`src/rtl/jtdsp16_rom_fetch.sv`:
```
// jtdsp16_rom_fetch: direct-mapped line cache between the ROM AAU fetch port and slow external program memory.
// Optional macro JTDSP16_ROM_PREFETCH_EN adds a PREF state that fetches line L+1 after each demand fill of line L.

module jtdsp16_rom_fetch #(
   parameter int LW = 2,
   parameter int LN = 4,
   parameter int AW = 16
) (
   input  logic          clk,
   input  logic          rst_n,
   input  logic [15:0]   rom_addr,
   output logic [15:0]   rom_dout,
   output logic          rom_wait,
   input  logic          inv,
   output logic          ext_cs,
   output logic [AW-1:0] ext_addr,
   input  logic [15:0]   ext_data,
   input  logic          ext_ok
);

   localparam int TW  = 16 - LW - LN;
   localparam int NL  = 1 << LN;
   localparam int NW  = 1 << (LW + LN);
   localparam int NPW = 1 << LW;

`ifdef JTDSP16_ROM_PREFETCH_EN
   typedef enum logic [1:0] {IDLE, FILL, PREF} state_t;
`else
   typedef enum logic [1:0] {IDLE, FILL} state_t;
`endif

   logic [15:0]   data_mem [NW];
   logic [TW-1:0] tag_mem  [NL];

   state_t        state_q, state_d;
   logic [NL-1:0] valid_q, valid_d;
   logic [AW-1:0] base_q, base_d;
   logic [AW-1:0] ext_addr_q, ext_addr_d;
   logic [LW-1:0] cnt_q, cnt_d;
   logic          ext_cs_q, ext_cs_d;
   logic          abort_q, abort_d;

   logic [LW-1:0] word;
   logic [LN-1:0] line;
   logic [TW-1:0] tag;
   logic          hit;
   logic [LN-1:0] fill_line;
   logic [TW-1:0] fill_tag;
   logic          accept;
   logic          tag_we;

   assign word      = rom_addr[LW-1:0];
   assign line      = rom_addr[LW+LN-1:LW];
   assign tag       = rom_addr[15:LW+LN];
   assign hit       = valid_q[line] && (tag_mem[line] == tag);
   assign rom_dout  = data_mem[{line, word}];
   assign fill_line = base_q[LW+LN-1:LW];
   assign fill_tag  = base_q[LW+LN +: TW];
   // ext_ok only counts while a request is actually outstanding
   assign accept    = ext_cs_q && ext_ok;
   assign ext_cs    = ext_cs_q;
   assign ext_addr  = ext_addr_q;

`ifdef JTDSP16_ROM_PREFETCH_EN
   logic [AW-1:0] pbase;
   logic [LN-1:0] next_line;
   logic          next_hit;

   assign pbase     = base_q + AW'(NPW);
   assign next_line = pbase[LW+LN-1:LW];
   assign next_hit  = valid_q[next_line] && (tag_mem[next_line] == pbase[LW+LN +: TW]);
   // a prefetch only blocks the core when the demand address is not cached
   assign rom_wait  = !hit || (state_q == FILL);
`else
   assign rom_wait  = !hit || (state_q != IDLE);
`endif

   always_comb begin
      state_d    = state_q;
      valid_d    = valid_q;
      base_d     = base_q;
      cnt_d      = cnt_q;
      ext_cs_d   = ext_cs_q;
      ext_addr_d = ext_addr_q;
      abort_d    = abort_q;
      tag_we     = 1'b0;
      case (state_q)
         IDLE: begin
            if (inv) begin
               valid_d = '0;
            end else if (!hit) begin
               state_d       = FILL;
               base_d        = AW'({rom_addr[15:LW], {LW{1'b0}}});
               cnt_d         = '0;
               valid_d[line] = 1'b0;
               ext_cs_d      = 1'b1;
               ext_addr_d    = AW'({rom_addr[15:LW], {LW{1'b0}}});
               abort_d       = 1'b0;
            end
         end
         default: begin
            if (inv) abort_d = 1'b1;
            if (accept) begin
               cnt_d      = cnt_q + LW'(1);
               ext_cs_d   = 1'b0;
               ext_addr_d = base_q + AW'(cnt_q) + AW'(1);
               if (abort_q || inv) begin
                  // the in-flight word is done; drop the line and flush everything
                  state_d = IDLE;
                  abort_d = 1'b0;
                  valid_d = '0;
               end else if (cnt_q == '1) begin
                  tag_we             = 1'b1;
                  valid_d[fill_line] = 1'b1;
                  state_d            = IDLE;
`ifdef JTDSP16_ROM_PREFETCH_EN
                  if (state_q == FILL && !next_hit) begin
                     state_d            = PREF;
                     base_d             = pbase;
                     cnt_d              = '0;
                     ext_addr_d         = pbase;
                     valid_d[next_line] = 1'b0;
                  end
`endif
               end
            end else if (!ext_cs_q) begin
               if (abort_q || inv) begin
                  state_d = IDLE;
                  abort_d = 1'b0;
                  valid_d = '0;
               end else begin
                  ext_cs_d = 1'b1;
               end
            end
         end
      endcase
   end

   always_ff @(posedge clk or negedge rst_n) begin
      if (!rst_n) begin
         state_q    <= IDLE;
         valid_q    <= '0;
         base_q     <= '0;
         cnt_q      <= '0;
         ext_cs_q   <= 1'b0;
         ext_addr_q <= '0;
         abort_q    <= 1'b0;
      end else begin
         state_q    <= state_d;
         valid_q    <= valid_d;
         base_q     <= base_d;
         cnt_q      <= cnt_d;
         ext_cs_q   <= ext_cs_d;
         ext_addr_q <= ext_addr_d;
         abort_q    <= abort_d;
      end
   end

   always_ff @(posedge clk) begin
      if (accept) data_mem[{fill_line, cnt_q}] <= ext_data;
      if (tag_we) tag_mem[fill_line] <= fill_tag;
   end

endmodule

```
`config.mk`:
```
export PLATFORM = asap7
export DESIGN_NAME = jtdsp16_rom_fetch
export DESIGN_NICKNAME = d
export VERILOG_FILES = /design/src/rtl/jtdsp16_rom_fetch.sv
export SDC_FILE = /design/constraint.sdc
export NUM_CORES = 1
export LEC_CHECK = 0
export ABC_AREA = 1
export BUFFER_PORTS_ARGS = -buffer_cell BUFx2_ASAP7_75t_R
export CELL_PAD_IN_SITES_DETAIL_PLACEMENT = 0
export CELL_PAD_IN_SITES_GLOBAL_PLACEMENT = 1
export CORE_AREA = 1 1 44.4 44.6
export CORNER = BC
export CTS_CLUSTER_DIAMETER = 40
export DETAILED_ROUTE_END_ITERATION = 10
export DIE_AREA = 0 0 45.4 45.6
export HOLD_SLACK_MARGIN = 5.0
export PLACE_DENSITY = 0.83
export SYNTH_ARGS = -nofsm -noshare
export SYNTH_HDL_FRONTEND = slang
export SYNTH_SLANG_ARGS = --single-unit
```
`constraint.sdc`:
```
# times in ps, capacitances in fF
create_clock -name clk -period 340 [get_ports clk]
set_input_delay 51 -clock clk [delete_from_list [all_inputs] [get_ports clk]]
set_output_delay 51 -clock clk [all_outputs]
set_load 2 [all_outputs]
```
`asap7_excerpts/config.mk`:
```
# From asap7/config.mk (excerpt)
# The design's config.mk overrides what is set with ?=.
export DONT_USE_CELLS          = *x1p*_ASAP7* *xp*_ASAP7*
export DONT_USE_CELLS          += SDF* ICG*
export IO_PLACER_H             ?= M4
export IO_PLACER_V             ?= M5
export PLACE_DENSITY ?= 0.60
export MIN_ROUTING_LAYER       ?= M2
export MIN_CLK_ROUTING_LAYER   ?= M4
export MAX_ROUTING_LAYER       ?= M7
```
`asap7_excerpts/tech.lef`:
```
# From asap7/lef/asap7_tech_1x_201209.lef (excerpt)
LAYER M2
  TYPE ROUTING ;
  DIRECTION HORIZONTAL ;
  WIDTH 0.018 ;
  PITCH 0.045 0.036 ;
END M2
LAYER M3
  TYPE ROUTING ;
  DIRECTION VERTICAL ;
  PITCH 0.036 ;
  WIDTH 0.018 ;
END M3
LAYER M4
  TYPE ROUTING ;
  DIRECTION HORIZONTAL ;
  PITCH 0.048 ;
  WIDTH 0.024 ;
END M4
LAYER M5
  TYPE ROUTING ;
  DIRECTION VERTICAL ;
  PITCH 0.048 ;
  WIDTH 0.024 ;
END M5
LAYER M6
  TYPE ROUTING ;
  DIRECTION HORIZONTAL ;
  PITCH 0.064 ;
  WIDTH 0.032 ;
END M6
LAYER M7
  TYPE ROUTING ;
  DIRECTION VERTICAL ;
  PITCH 0.064 ;
  WIDTH 0.032 ;
  TYPE ROUTING ;
  DIRECTION VERTICAL ;
END M7
# From asap7/lef/asap7sc7p5t_28_R_1x_220121a.lef (excerpt)
SITE asap7sc7p5t
  CLASS CORE ;
  SIZE 0.054 BY 0.270 ;
END asap7sc7p5t
```
`asap7_excerpts/setRC.tcl`:
```
# From asap7/setRC.tcl (excerpt)
# Resistance in kohm and capacitance in fF, per um of wire. Final timing uses extracted values instead.
set_layer_rc -layer M2 -resistance 4.62311E-02 -capacitance 1.84542E-01
set_layer_rc -layer M3 -resistance 3.63251E-02 -capacitance 1.53955E-01
set_layer_rc -layer M4 -resistance 2.03083E-02 -capacitance 1.89434E-01
set_layer_rc -layer M5 -resistance 1.93005E-02 -capacitance 1.71593E-01
set_layer_rc -layer M6 -resistance 1.18619E-02 -capacitance 1.76146E-01
set_layer_rc -layer M7 -resistance 1.25311E-02 -capacitance 1.47030E-01
set_wire_rc -signal -resistance 3.23151E-02 -capacitance 1.73323E-01
set_wire_rc -clock -resistance 5.13971E-02 -capacitance 1.44549E-01
```
`asap7_excerpts/cells.lib`:
```
/* Excerpt of the cell library that the flow read, with its values unchanged. Cells: for some kinds
   of gate, the type with the most total area after synthesis of run 1. It also covers part of the
   worst setup path after synthesis of run 1. Some of that path's arcs have their delay table, with
   only the index points near the path's slews and loads. Of an arc's conditions, only those that
   set its delay on the path are kept. The other tables are samples, cut to their first index
   points. All files have the units and conditions of the first. Other cells, attributes and tables
   are omitted. */
/* asap7/lib/NLDM/asap7sc7p5t_AO_RVT_FF_nldm_211120.lib.gz */
library (asap7sc7p5t_AO_RVT_FF_nldm_211120) {
  delay_model : table_lookup;
  capacitive_load_unit (1,ff);
  leakage_power_unit : "1pW";
  time_unit : "1ps";
  voltage_unit : "1V";
  nom_temperature : 0;
  nom_voltage : 0.77;
  operating_conditions (PVT_0P77V_0C) {
    process : 1;
    temperature : 0;
    voltage : 0.77;
  }
  lu_table_template (delay_template_7x7_x1) {
    variable_1 : input_net_transition;
    variable_2 : total_output_net_capacitance;
  }
  cell (AO21x1_ASAP7_75t_R) {
    area : 0.08748;
    leakage_power () {
      value : 82.0151;
    }
    pin (Y) {
      direction : output;
      function : "(A1 * A2) + (B)";
    }
    pin (A1) {
      direction : input;
      capacitance : 0.620008;
    }
    pin (A2) {
      direction : input;
      capacitance : 0.634173;
    }
    pin (B) {
      direction : input;
      capacitance : 0.634463;
    }
  }
  cell (AOI21x1_ASAP7_75t_R) {
    area : 0.11664;
    pin (Y) {
      direction : output;
      function : "(!A1 * !B) + (!A2 * !B)";
      timing () {
        related_pin : "B";
        timing_sense : negative_unate;
        timing_type : combinational;
        when : "(A1 * !A2)";
        cell_fall (delay_template_7x7_x1) {
          index_1 ("20, 40, 80");
          index_2 ("0.36, 0.72, 1.44");
          values ( \
            "6.92996, 8.177, 10.2935", \
            "8.7669, 10.3678, 13.1575", \
            "11.2195, 13.2521, 16.8531" \
          );
        }
      }
    }
    pin (A1) {
      direction : input;
      capacitance : 1.23979;
    }
    pin (A2) {
      direction : input;
      capacitance : 1.08977;
    }
    pin (B) {
      direction : input;
      capacitance : 1.24162;
    }
  }
}
/* asap7/lib/NLDM/asap7sc7p5t_INVBUF_RVT_FF_nldm_220122.lib.gz */
library (asap7sc7p5t_INVBUF_RVT_FF_nldm_211120) {
  lu_table_template (delay_template_7x7_x1) {
    variable_1 : input_net_transition;
    variable_2 : total_output_net_capacitance;
  }
  cell (BUFx6f_ASAP7_75t_R) {
    area : 0.1458;
    pin (Y) {
      direction : output;
      function : "A";
      timing () {
        related_pin : "A";
        timing_sense : positive_unate;
        timing_type : combinational;
        cell_rise (delay_template_7x7_x1) {
          index_1 ("5, 10");
          index_2 ("5.76, 11.52");
          values ( \
            "12.8783, 15.8158", \
            "14.4453, 17.3573" \
          );
        }
      }
    }
    pin (A) {
      direction : input;
      capacitance : 1.33316;
    }
  }
  cell (INVx1_ASAP7_75t_R) {
    area : 0.04374;
    pin (Y) {
      direction : output;
      function : "!A";
      timing () {
        related_pin : "A";
        timing_sense : negative_unate;
        timing_type : combinational;
        cell_rise (delay_template_7x7_x1) {
          index_1 ("20, 40");
          index_2 ("2.88, 5.76");
          values ( \
            "16.0743, 23.6779", \
            "21.4407, 30.6086" \
          );
        }
      }
    }
    pin (A) {
      direction : input;
      capacitance : 0.683716;
    }
  }
}
/* asap7/lib/NLDM/asap7sc7p5t_OA_RVT_FF_nldm_211120.lib.gz */
library (asap7sc7p5t_OA_RVT_FF_nldm_211120) {
  cell (OA21x2_ASAP7_75t_R) {
    area : 0.10206;
    leakage_power () {
      value : 118.393;
    }
    pin (Y) {
      direction : output;
      function : "(A1 * B) + (A2 * B)";
    }
    pin (A1) {
      direction : input;
      capacitance : 0.618357;
    }
    pin (A2) {
      direction : input;
      capacitance : 0.64849;
    }
    pin (B) {
      direction : input;
      capacitance : 0.636321;
    }
  }
}
/* asap7/lib/NLDM/asap7sc7p5t_SIMPLE_RVT_FF_nldm_211120.lib.gz */
library (asap7sc7p5t_SIMPLE_RVT_FF_nldm_250407) {
  lu_table_template (delay_template_7x7) {
    variable_1 : input_net_transition;
    variable_2 : total_output_net_capacitance;
  }
  cell (NAND2x1_ASAP7_75t_R) {
    area : 0.08748;
    cell_leakage_power : 73.0228;
    leakage_power () {
      value : 73.0228;
    }
    pin (Y) {
      direction : output;
      function : "(!A) + (!B)";
    }
    pin (A) {
      direction : input;
      capacitance : 1.07898;
    }
    pin (B) {
      direction : input;
      capacitance : 1.08055;
    }
  }
  cell (NOR2x1_ASAP7_75t_R) {
    area : 0.08748;
    pin (Y) {
      direction : output;
      function : "(!A * !B)";
      timing () {
        related_pin : "B";
        timing_sense : negative_unate;
        timing_type : combinational;
        cell_fall (delay_template_7x7) {
          index_1 ("20, 40, 80");
          index_2 ("5.76, 11.52");
          values ( \
            "22.5113, 35.9617", \
            "28.5541, 42.3803", \
            "37.1815, 54.4579" \
          );
        }
      }
    }
    pin (A) {
      direction : input;
      capacitance : 1.08944;
    }
    pin (B) {
      direction : input;
      capacitance : 1.10419;
    }
  }
  cell (OR5x1_ASAP7_75t_R) {
    area : 0.11664;
    pin (Y) {
      direction : output;
      function : "(A) + (B) + (C) + (D) + (E)";
      timing () {
        related_pin : "D";
        timing_sense : positive_unate;
        timing_type : combinational;
        cell_fall (delay_template_7x7) {
          index_1 ("5, 10");
          index_2 ("0.72, 1.44, 2.88, 5.76");
          values ( \
            "31.0154, 34.1902, 39.3472, 47.8413", \
            "31.9488, 35.1254, 40.2692, 48.7728" \
          );
        }
      }
    }
    pin (A) {
      direction : input;
      capacitance : 0.56734;
    }
    pin (B) {
      direction : input;
      capacitance : 0.522478;
    }
    pin (C) {
      direction : input;
      capacitance : 0.520474;
    }
    pin (D) {
      direction : input;
      capacitance : 0.52088;
    }
    pin (E) {
      direction : input;
      capacitance : 0.561649;
    }
  }
}
/* asap7/lib/NLDM/asap7sc7p5t_SEQ_RVT_FF_nldm_220123.lib */
library (asap7sc7p5t_SEQ_RVT_FF_nldm_220123) {
  power_lut_template (passive_power_template_7x1) {
    variable_1 : input_transition_time;
  }
  cell (DFFHQNx1_ASAP7_75t_R) {
    area : 0.2916;
    leakage_power () {
      value : 150.698;
    }
    pin (QN) {
      direction : output;
      function : "IQN";
    }
    pin (CLK) {
      direction : input;
      capacitance : 0.52201;
      internal_power () {
        when : "(!D * !QN)";
        fall_power (passive_power_template_7x1) {
          index_1 ("5, 10");
          values ( \
            "0.729938, 0.724046" \
          );
        }
      }
    }
    pin (D) {
      direction : input;
      capacitance : 0.62135;
    }
    ff (IQN,IQNN) {
      clocked_on : "CLK";
      next_state : "!D";
    }
  }
}
```
== Yosys cells after proc, flatten, opt, wreduce, memory -nomap -nowiden ==
Memory sizes are Yosys's and may differ from the RTL's.
Cells that the tools add are included.

* Flip-flop bits (word level): 52
* Output and inout port bits: 34
* Bits in latches: 0
* Logic and storage cells: 95
* ROM bits: 0
* Bits of input ports: 36
* Memories kept: 2
* Memory bits (writable): 1184

{| class="wikitable"
|+ Memory list
! name !! words !! bits a word !! read ports !! clocked after Yosys merged registers in !! write ports !! RTL line !! source
|-
| data_mem || 64 || 16 || 1 || 0 || 1 || 32 || <nowiki>logic [15:0] data_mem [NW];</nowiki>
|-
| tag_mem || 16 || 10 || 1 || 0 || 1 || 33 || <nowiki>logic [TW-1:0] tag_mem [NL];</nowiki>
|}

* Shift operators: 0
* Eq/ne operators: 6
* Bitwise gates (word level): 5
* Magnitude comparators: 4
* $add $sub $neg: 3
* Muxes and demuxes: 51
* Div/mod/pow operators: 0
* $mul: 0
* Reductions and logical operators: 17

{| class="wikitable"
|+ Operator list
! kind !! count
|-
| 16-bit 2-to-1 mux || 12
|-
| 1-bit 2-to-1 mux || 24
|-
| 2-bit 2-to-1 mux || 12
|-
| 16-bit by 1-bit adder with 16-bit output (second input constant) || 1
|-
| 16-bit by 2-bit adder with 16-bit output || 1
|-
| 16-bit bitwise AND || 1
|-
| 16-bit inverter || 1
|-
| 16-bit bitwise OR || 1
|-
| 10-bit equality test || 1
|-
| 4-bit by 5-bit less-than comparator with 1-bit output (second input constant) || 2
|-
| 1-bit demux with 4-bit select || 2
|-
| 4-bit by 1-bit greater-or-equal comparator with 1-bit output (second input constant) || 2
|-
| 3-bit AND reduction || 2
|-
| 3-bit nonzero test || 2
|-
| 5-bit AND reduction || 1
|-
| 1-bit binary-select mux with 4-bit select || 1
|-
| 1-bit logical AND || 4
|-
| 2-bit != test (second input constant) || 2
|-
| 4-bit AND reduction || 1
|-
| 2-bit nonzero test || 2
|-
| 3-bit by 1-bit != test with 1-bit output (second input constant) || 1
|-
| 3-bit != test (second input constant) || 1
|-
| 2-bit by 1-bit adder with 2-bit output (second input constant) || 1
|-
| 2-bit equality test (second input constant) || 1
|-
| other kinds (5) || 7
|}

== Longest topological paths before layout ==
Gate-level depths: netlist of run 1.

* Word-level depth: 9
* Gate-level depth with buffers: 17
* Depth with buffers taken out: 14

== Least setup slack after synthesis of run 1 ==
OpenSTA, ideal clock, no wires.

* Path type: input to output
* Start: in rom_addr[2]
* End: out rom_dout[3]
* Arrival: 290.3 ps
* Data required time: 289.0 ps
* Stages: 11
* Slack: -1.3 ps
* Cell sequence: BUFx6f -> BUFx6f -> BUFx3 -> BUFx3 -> NOR2x1 -> INVx1 -> BUFx2 -> AOI21x1 -> OR4x1 -> AND2x2 -> OR5x1

* Cells in the longest elaborated chain, start to end: 1

{| class="wikitable"
|+ RTL lines
! element !! RTL line !! source
|-
| start, declared || 11 || <nowiki>input logic [15:0] rom_addr,</nowiki>
|-
| memory 64 x 16 bit || - ||
|-
| end, declared || 12 || <nowiki>output logic [15:0] rom_dout,</nowiki>
|}

No other way between the ends.

== Worst setup path in the final report of run 1 ==
* Start: in rom_addr[0]
* End: out rom_dout[8]

Same word-level chain as after synthesis.

== The excerpt's cells in the synthesized netlist of run 1 ==
{| class="wikitable"
|+ Cells by type
! cell !! count !! area of all instances (sq um)
|-
| DFFHQNx1 || 1184 || 345.254
|-
| NAND2x1 || 1376 || 120.372
|-
| AO21x1 || 1148 || 100.427
|-
| OA21x2 || 900 || 91.854
|-
| NOR2x1 || 515 || 45.052
|-
| AOI21x1 || 246 || 28.693
|-
| INVx1 || 160 || 6.998
|-
| BUFx6f || 6 || 0.875
|-
| OR5x1 || 7 || 0.816
|-
| types not in the excerpt (30) || 1143 || 118.331
|-
| all cells || 6685 || 858.675
|}

== Cell delays on the worst setup path before layout of run 1 ==
OpenSTA, ideal clock, no wires.

* Path type: input to output
* Input arrival: 51.0 ps

{| class="wikitable"
|+ Arcs
! cell !! pins !! edge in and out !! slew at the input (ps) !! load (fF) !! cell delay (ps)
|-
| BUFx6f || A -> Y || rise -> rise || 0.0 || 6.18 || 11.5
|-
| BUFx6f || A -> Y || rise -> rise || 9.5 || 7.93 || 15.4
|-
| BUFx3 || A -> Y || rise -> rise || 11.3 || 10.45 || 22.3
|-
| BUFx3 || A -> Y || rise -> rise || 23.9 || 9.84 || 24.8
|-
| NOR2x1 || B -> Y || rise -> fall || 22.9 || 5.76 || 23.4
|-
| INVx1 || A -> Y || fall -> rise || 34.8 || 4.47 || 24.9
|-
| BUFx2 || A -> Y || rise -> rise || 33.4 || 11.19 || 33.4
|-
| AOI21x1 || B -> Y || rise -> fall || 36.2 || 0.66 || 9.7
|-
| OR4x1 || A -> Y || fall -> fall || 12.8 || 0.55 || 22.9
|-
| AND2x2 || A -> Y || fall -> fall || 9.1 || 0.52 || 14.7
|-
| OR5x1 || D -> Y || fall -> fall || 5.3 || 2.00 || 36.2
|}

* Arrival: 290.3 ps
* Data required time: 289.0 ps
* Slack: -1.3 ps

==> reports/metrics.yaml, run 1 <==
run_status:
  status: "finished with violations"
  failed_checks: "setup timing"
synthesis:
  yosysSeqAreaShare: 0.424
  synth_cell_types: 39
  yosys.area.top_type: "DFFHQNx1"
  yosysWarnings: 1
  async_reset_ff_frac: 0.0397
  postSynthAreaPerCell_um2: 0.128
  synth_top_area_frac: 0.402
  synth_most_common_cell: "NAND2x1"
  synth.area.top_cells: "DFFHQNx1, NAND2x1, AO21x1"
  synthesis.instances: 6685
  synth_common_cells: "NAND2x1, DFFHQNx1, AO21x1, OA21x2, BUFx2"
  synth_flop_cell: "DFFHQNx1"
  synth_seq_cells: 1233
  syn_area_um2: 859
sta:
  fmaxAchievable_ghz: 2.89
  fin_crit_ps: 346
  rsz0062_at_grt: "true"
  finalSetupViolCount: 5
  skew_ps: 9.78
  postLayoutSetupSlackWorst_ps: -6.25
  slew_headroom: 0.296
  whs_ps: 12.7
  fin_crit_sh: 1.02
  hold_violations: 0
  slew_viol_final: 0
  tightest_slew_ps: 225
worst_setup_path:
  crit_buf_inv: 4
  slowest_delay_ps: 34
  critPathCaptureType: "primary output"
  setup.worst_path.class: "in2out"
  required_ps: 289
  crit_path_max_fanout: 25
  critical_path.top_delay_family: "compound AO/OA/AOI/OAI gates"
  slowest_stage: "OR4x1"
  critical_path.cell_chain: "BUFx8 -> BUFx6f -> BUFx10 -> AO21x1 -> AO21x1 -> AND2x2 -> OAI21x1 -> AO21x1 -> AO22x1 -> OR4x1 -> BUFx2"
  worstSetupStartpointType: "input pin"
  cp.arrival_ps: 295
  crit_top_cell: "AO21x1"
final_layout:
  areaGrowthSynthToFinish_pct: 7.44
  drive_gt1_frac: 0.249
  nets: 6750
  antennaDiodeCount: 0
  fin_cells: 7169
route:
  vias: 60200
  drcViolationCount: 0
  viasPerCell: 8.40
  routed_wl_mm: 21.5
  drtIter0Drc: 1085
  post_drt_wl_per_cell_um: 3.00
  drt_first_pass_iters: 4
  ant_nets: 0
place:
  port_buffers: 69
  dpl.hpwl_mm: 14.5
  gp_congestion: 0.608
  placed_cells: 6985
global_route:
  grt_pass1_wl_mm: 31.3
  grt_usage: 0.120
  grt-ovfl-total: 0
  grt_pass1_vias: 51100
  grt_max_degree: 53
power:
  power_leakage_nw: 602
  p_per_area_nw_per_um2: 22300
  ir_worst_vdd_mv: 14.4
clock_network:
  clk_pin_slew_ps: 18
  cts_buffers: 67
  cts.htree.levels: 3
  clockBufferDepth: 3
  cts_tree: "built"
  clk_latency_ps: 79
  cts_root_buffer: "BUFx16f"
  clock_sinks: 1233
hold_path:
  holdCritPathClass: "in2reg"
floorplanning:
  start_util: 0.456
  core_area_um2: 1880
  die_y_um: 45.6
  die_area_um2: 2070
  die_w_um: 45.4
  core.rowCount: 161
  pin_count: 70
job:
  max_cap_violations: 0
## report_power, final
part	internal (mW)	total, mW	switching (mW)
sequential	8.48	9.71	1.23
combinational	3.20	5.73	2.53
clock	3.05	5.11	2.06
total	14.7	20.6	5.82
## placed cells by master (no fill, tap or decap), types with 24 or more instances in the layout
master / count
NAND2x1: 1373
DFFHQNx1: 1184
AO21x1: 1147
OA21x2: 900
NOR2x1: 505
BUFx3: 271
AOI21x1: 246
INVx1: 156
BUFx6f: 136
OAI21x1: 119
BUFx2: 106
AO32x1: 98
AND2x2: 64
BUFx24: 62
AND3x1: 50
DFFASRHQNx1: 49
TIEHIx1: 49
NAND3x1: 27
BUFx4f: 24
## worst reg2reg max path: stages, from the launching register on
cell,delay [ps]
DFFASRHQNx1,51
INVx1,21
AND3x1,26
AND3x1,56
BUFx3,39
NAND2x1,7
BUFx3,31
NAND2x1,48
OA21x2,18
## repair_timing
action                                  CTS  global route
endpoints found under the hold margin    69             0
pin swaps                                 6            25
setup buffers                             0            28
gates cloned                              0             2
resized for setup                         1            83
endpoints found under the setup margin    3            17
hold buffers                             36             0
## through the flow
step           TNS, ps  instance area [um2]  setup WS [ps]  power [mW]   util
2_1_floorplan        0                  861           2.28        14.8      -
3_3_place_gp     -21.6                  876          -4.11        15.5  0.465
3_5_place_dp     -15.4                  876          -3.52        15.5  0.465
4_1_cts          -2.43                  916          -2.43        20.5  0.486
5_1_grt          -24.1                  923          -7.89        21.0  0.489
6_report         -10.9                  923          -6.25        20.6  0.489
## cell families after synthesis
group	count (synthesis)	synth area share
other cells	1	0.0000509
buf+inv	797	0.0633
compound gates	2553	0.294
xor+xnor	15	0.00280
simple gates	2086	0.217
flops	1233	0.424
## path summary, 6_finish.rpt
check / start / end / slack (ps) / depth (start not counted)
setup / recovery: rom_addr[0] / rom_dout[8] / -6 / 11
setup reg to reg: ext_cs / data_mem[14][11] / 34 / 8
hold reg to reg: base_q[15] / base_q[15] / 40 / 1
max in group asynchronous: rst_n / ext_addr[14] / 257 / 4
hold / removal: ext_data[2] / data_mem[2][2] / 13 / 2
min in group asynchronous: rst_n / ext_addr[13] / 22 / 3
## layout make-up
type                       instances  area, um2
timing repair buffer             541       58.4
tie                               49       2.14
clock buffer                     103       34.6
fill                            8924        962
multi-input combinational       4654        441
tap                              403       11.8
inverter                         168       7.70
sequential                      1233        364
clock inverter                    18       2.74
## layer usage
layer | GRT usage | wire (um)
M2 | 0.300 | 8280
M4 | 0.0302 | 2540
M7 | 0 | 0
M3 | 0.243 | 10300
M5 | 0.0139 | 337
M6 | 0 | 0
## sequential cells by signal (all words and copies together), names as in the netlist
name / cells
ext_addr: 16
valid_q: 16
base_q: 14
data_mem: 1024
ext_cs: 1
tag_mem: 160
abort_q: 1
state_q: 1
(Power assumes the default switching activity.)
==> inputs of run 2 (changes only) <==
--- a/config.mk
+++ b/config.mk
@@ -9,13 +9,14 @@
 export BUFFER_PORTS_ARGS = -buffer_cell BUFx2_ASAP7_75t_R
 export CELL_PAD_IN_SITES_DETAIL_PLACEMENT = 0
 export CELL_PAD_IN_SITES_GLOBAL_PLACEMENT = 1
-export CORE_AREA = 1 1 44.4 44.6
+export CORE_AREA = 1 1 51 38.8
 export CORNER = BC
 export CTS_CLUSTER_DIAMETER = 40
 export DETAILED_ROUTE_END_ITERATION = 10
-export DIE_AREA = 0 0 45.4 45.6
+export DIE_AREA = 0 0 52 39.8
 export HOLD_SLACK_MARGIN = 5.0
 export PLACE_DENSITY = 0.83
+export SETUP_SLACK_MARGIN = 30.0
 export SYNTH_ARGS = -nofsm -noshare
 export SYNTH_HDL_FRONTEND = slang
 export SYNTH_SLANG_ARGS = --single-unit
==> reports/metrics.yaml, run 2 (same netlist as run 1, synthesis figures left out) <==
run_status:
  status: "finished with violations"
  failed_checks: "setup timing"
power:
  p_comb_frac: 0.295
  ir_worst_vdd_mv: 9.35
  power_leakage_nw: 618
  p_sw_mw: 5.88
  p_sw_frac: 0.287
  clockPowerShare: 0.233
  p_int_mw: 14.6
  seqPwrFrac: 0.472
  p_per_area_nw_per_um2: 21900
worst_setup_path:
  slowest_delay_ps: 43
  slowest_stage: "DFFHQNx1"
  crit_buf_inv: 2
  critical_path.top_delay_family: "simple AND/OR/NAND/NOR gates"
  critPathCaptureType: "primary output"
  cp.arrival_ps: 290
  required_ps: 289
  setup.worst_path.class: "reg2out"
  worstSetupStartpointType: "flip-flop"
  critical_path.cell_chain: "NOR2x1 -> OAI21x1 -> AOI21x1 -> NOR2x1 -> BUFx3 -> NAND3x1 -> OA21x2 -> AND3x1 -> AND3x1 -> NAND2x1 -> BUFx3"
  crit_path_max_fanout: 2
clock_network:
  clk_pin_slew_ps: 16
  cts_root_buffer: "BUFx16f"
  cts_tree: "built"
  cts_buffers: 59
  clockBufferDepth: 3
  clock_sinks: 1233
  clk_latency_ps: 81
  cts.htree.levels: 2
global_route:
  grt_pass1_vias: 50800
  grt-ovfl-total: 0
  grt_max_degree: 50
  grt_usage: 0.123
  grt_pass1_wl_mm: 31.5
floorplanning:
  start_util: 0.458
  die_y_um: 39.8
  die_w_um: 52
  pin_count: 70
  die_area_um2: 2070
  core_area_um2: 1870
  core.rowCount: 139
place:
  post-place-ws_ps: -0.110
  gp_congestion: 0.605
  placed_cell_area_um2: 870
  dpl.hpwl_mm: 14.8
  port_buffers: 69
final_layout:
  top_register: "data_mem"
  largest_reg_flops: 1024
  drive_gt1_frac: 0.265
  stdcell_area_um2: 935
  nets: 6850
  antennaDiodeCount: 0
  final_common_cell: "NAND2x1"
  mostFrequentLayoutCells: "NAND2x1, DFFHQNx1, AO21x1"
  areaGrowthSynthToFinish_pct: 8.90
  reg.largest.list: "data_mem (1024), tag_mem (160)"
sta:
  fmaxAchievable_ghz: 2.93
  fin_crit_sh: 1.00
  postLayoutSetupSlackWorst_ps: -0.789
  tightest_slew_ps: 243
  fin_setup_tns_ps: -0.789
  slew_headroom: 0.241
  fin_crit_ps: 341
  finalSetupViolCount: 1
  slew_viol_final: 0
  rsz0062_at_grt: "true"
  skew_ps: 11.5
  hold_violations: 0
route:
  wl_m2_mm: 8.98
  routed_wl_mm: 22.3
  wl_m4_mm: 3.22
  viasPerCell: 8.46
  drtIter0Drc: 1204
  drcViolationCount: 0
  post_drt_wl_per_cell_um: 3.09
  dr.max_layer_used: "M6"
  drt_first_pass_iters: 7
  ant_nets: 0
  dr_wl_m3_mm: 9.70
  vias: 61000
hold_path:
  holdCritPathClass: "in2async"
job:
  max_cap_violations: 0
==> run 2: area by class of cell <==
class                      count  area [um2]
clock buffer                  86        30.9
clock inverter                20        2.62
fill                        8839         940
inverter                     168        8.09
multi-input combinational   4654         443
sequential                  1233         364
tap                          348        10.1
tie                           49        2.14
timing repair buffer         649        73.9
==> run 2: worst paths after layout <==
check                                  end  slack, ps  cells past startpoint          start
min in group clk           data_mem[24][0]         16                      2    ext_data[0]
hold / removal                 ext_addr[6]         11                      3          rst_n
max in group asynchronous      ext_addr[3]        263                      4          rst_n
hold reg to reg                 base_q[15]         41                      1     base_q[15]
setup reg to reg                 base_q[5]         32                     15  tag_mem[2][1]
setup / recovery                  rom_wait       -0.8                     11  tag_mem[2][1]
==> run 2: what timing repair did <==
item | CTS | global route
endpoints found under the hold margin | 117 | 0
setup buffers | 88 | 65
setup endpoints to repair | 17 | 17
pin swaps | 89 | 83
hold buffers | 41 | 0
gates cloned | 6 | 17
gates resized for setup | 118 | 144
==> run 2: worst reg2reg max path, stage delays in order (launching register included) <==
cell and delay, ps:
DFFHQNx1 43, NOR2x1 11, OAI21x1 9, AOI21x1 13, NOR2x1 21, BUFx3 20, BUFx3 13, NAND2x1 13
XOR2x2 27, NOR2x1 9, NAND3x1 17, OAI21x1 22, BUFx6f 30, NAND2x1 15, OA21x2 17, BUFx2 12
==> run 2: power groups by stage <==
stage          Combinational [mW]  Clock, mW  Sequential, mW
2_1_floorplan                4.98          0            9.78
3_3_place_gp                 5.59          0            9.89
3_5_place_dp                 5.62          0            9.90
4_1_cts                      5.89       4.79            9.68
5_1_grt                      6.27       4.94            9.75
6_report                     6.04       4.79            9.68
==> run 2: through the flow <==
stage / std cells / hold WS (ps) / utilization / total power, mW
after global routing: 7207 / 8.40 / 0.499 / 21.0
final: 7207 / 11.0 / 0.499 / 20.5
after global placement: 6884 / 39.6 / 0.464 / 15.5
after detailed placement: 6884 / 39.6 / 0.464 / 15.5
after CTS: 7125 / 5.17 / 0.491 / 20.4
after floorplan: 6733 / 34.1 / - / 14.8
==> run 2: per-layer routing <==
metal	track usage	vias to the layer above
M1	-	22500
M6	0	0
M5	0.0148	8
M4	0.0412	255
M2	0.324	34000
M7	0	-
M3	0.222	4191
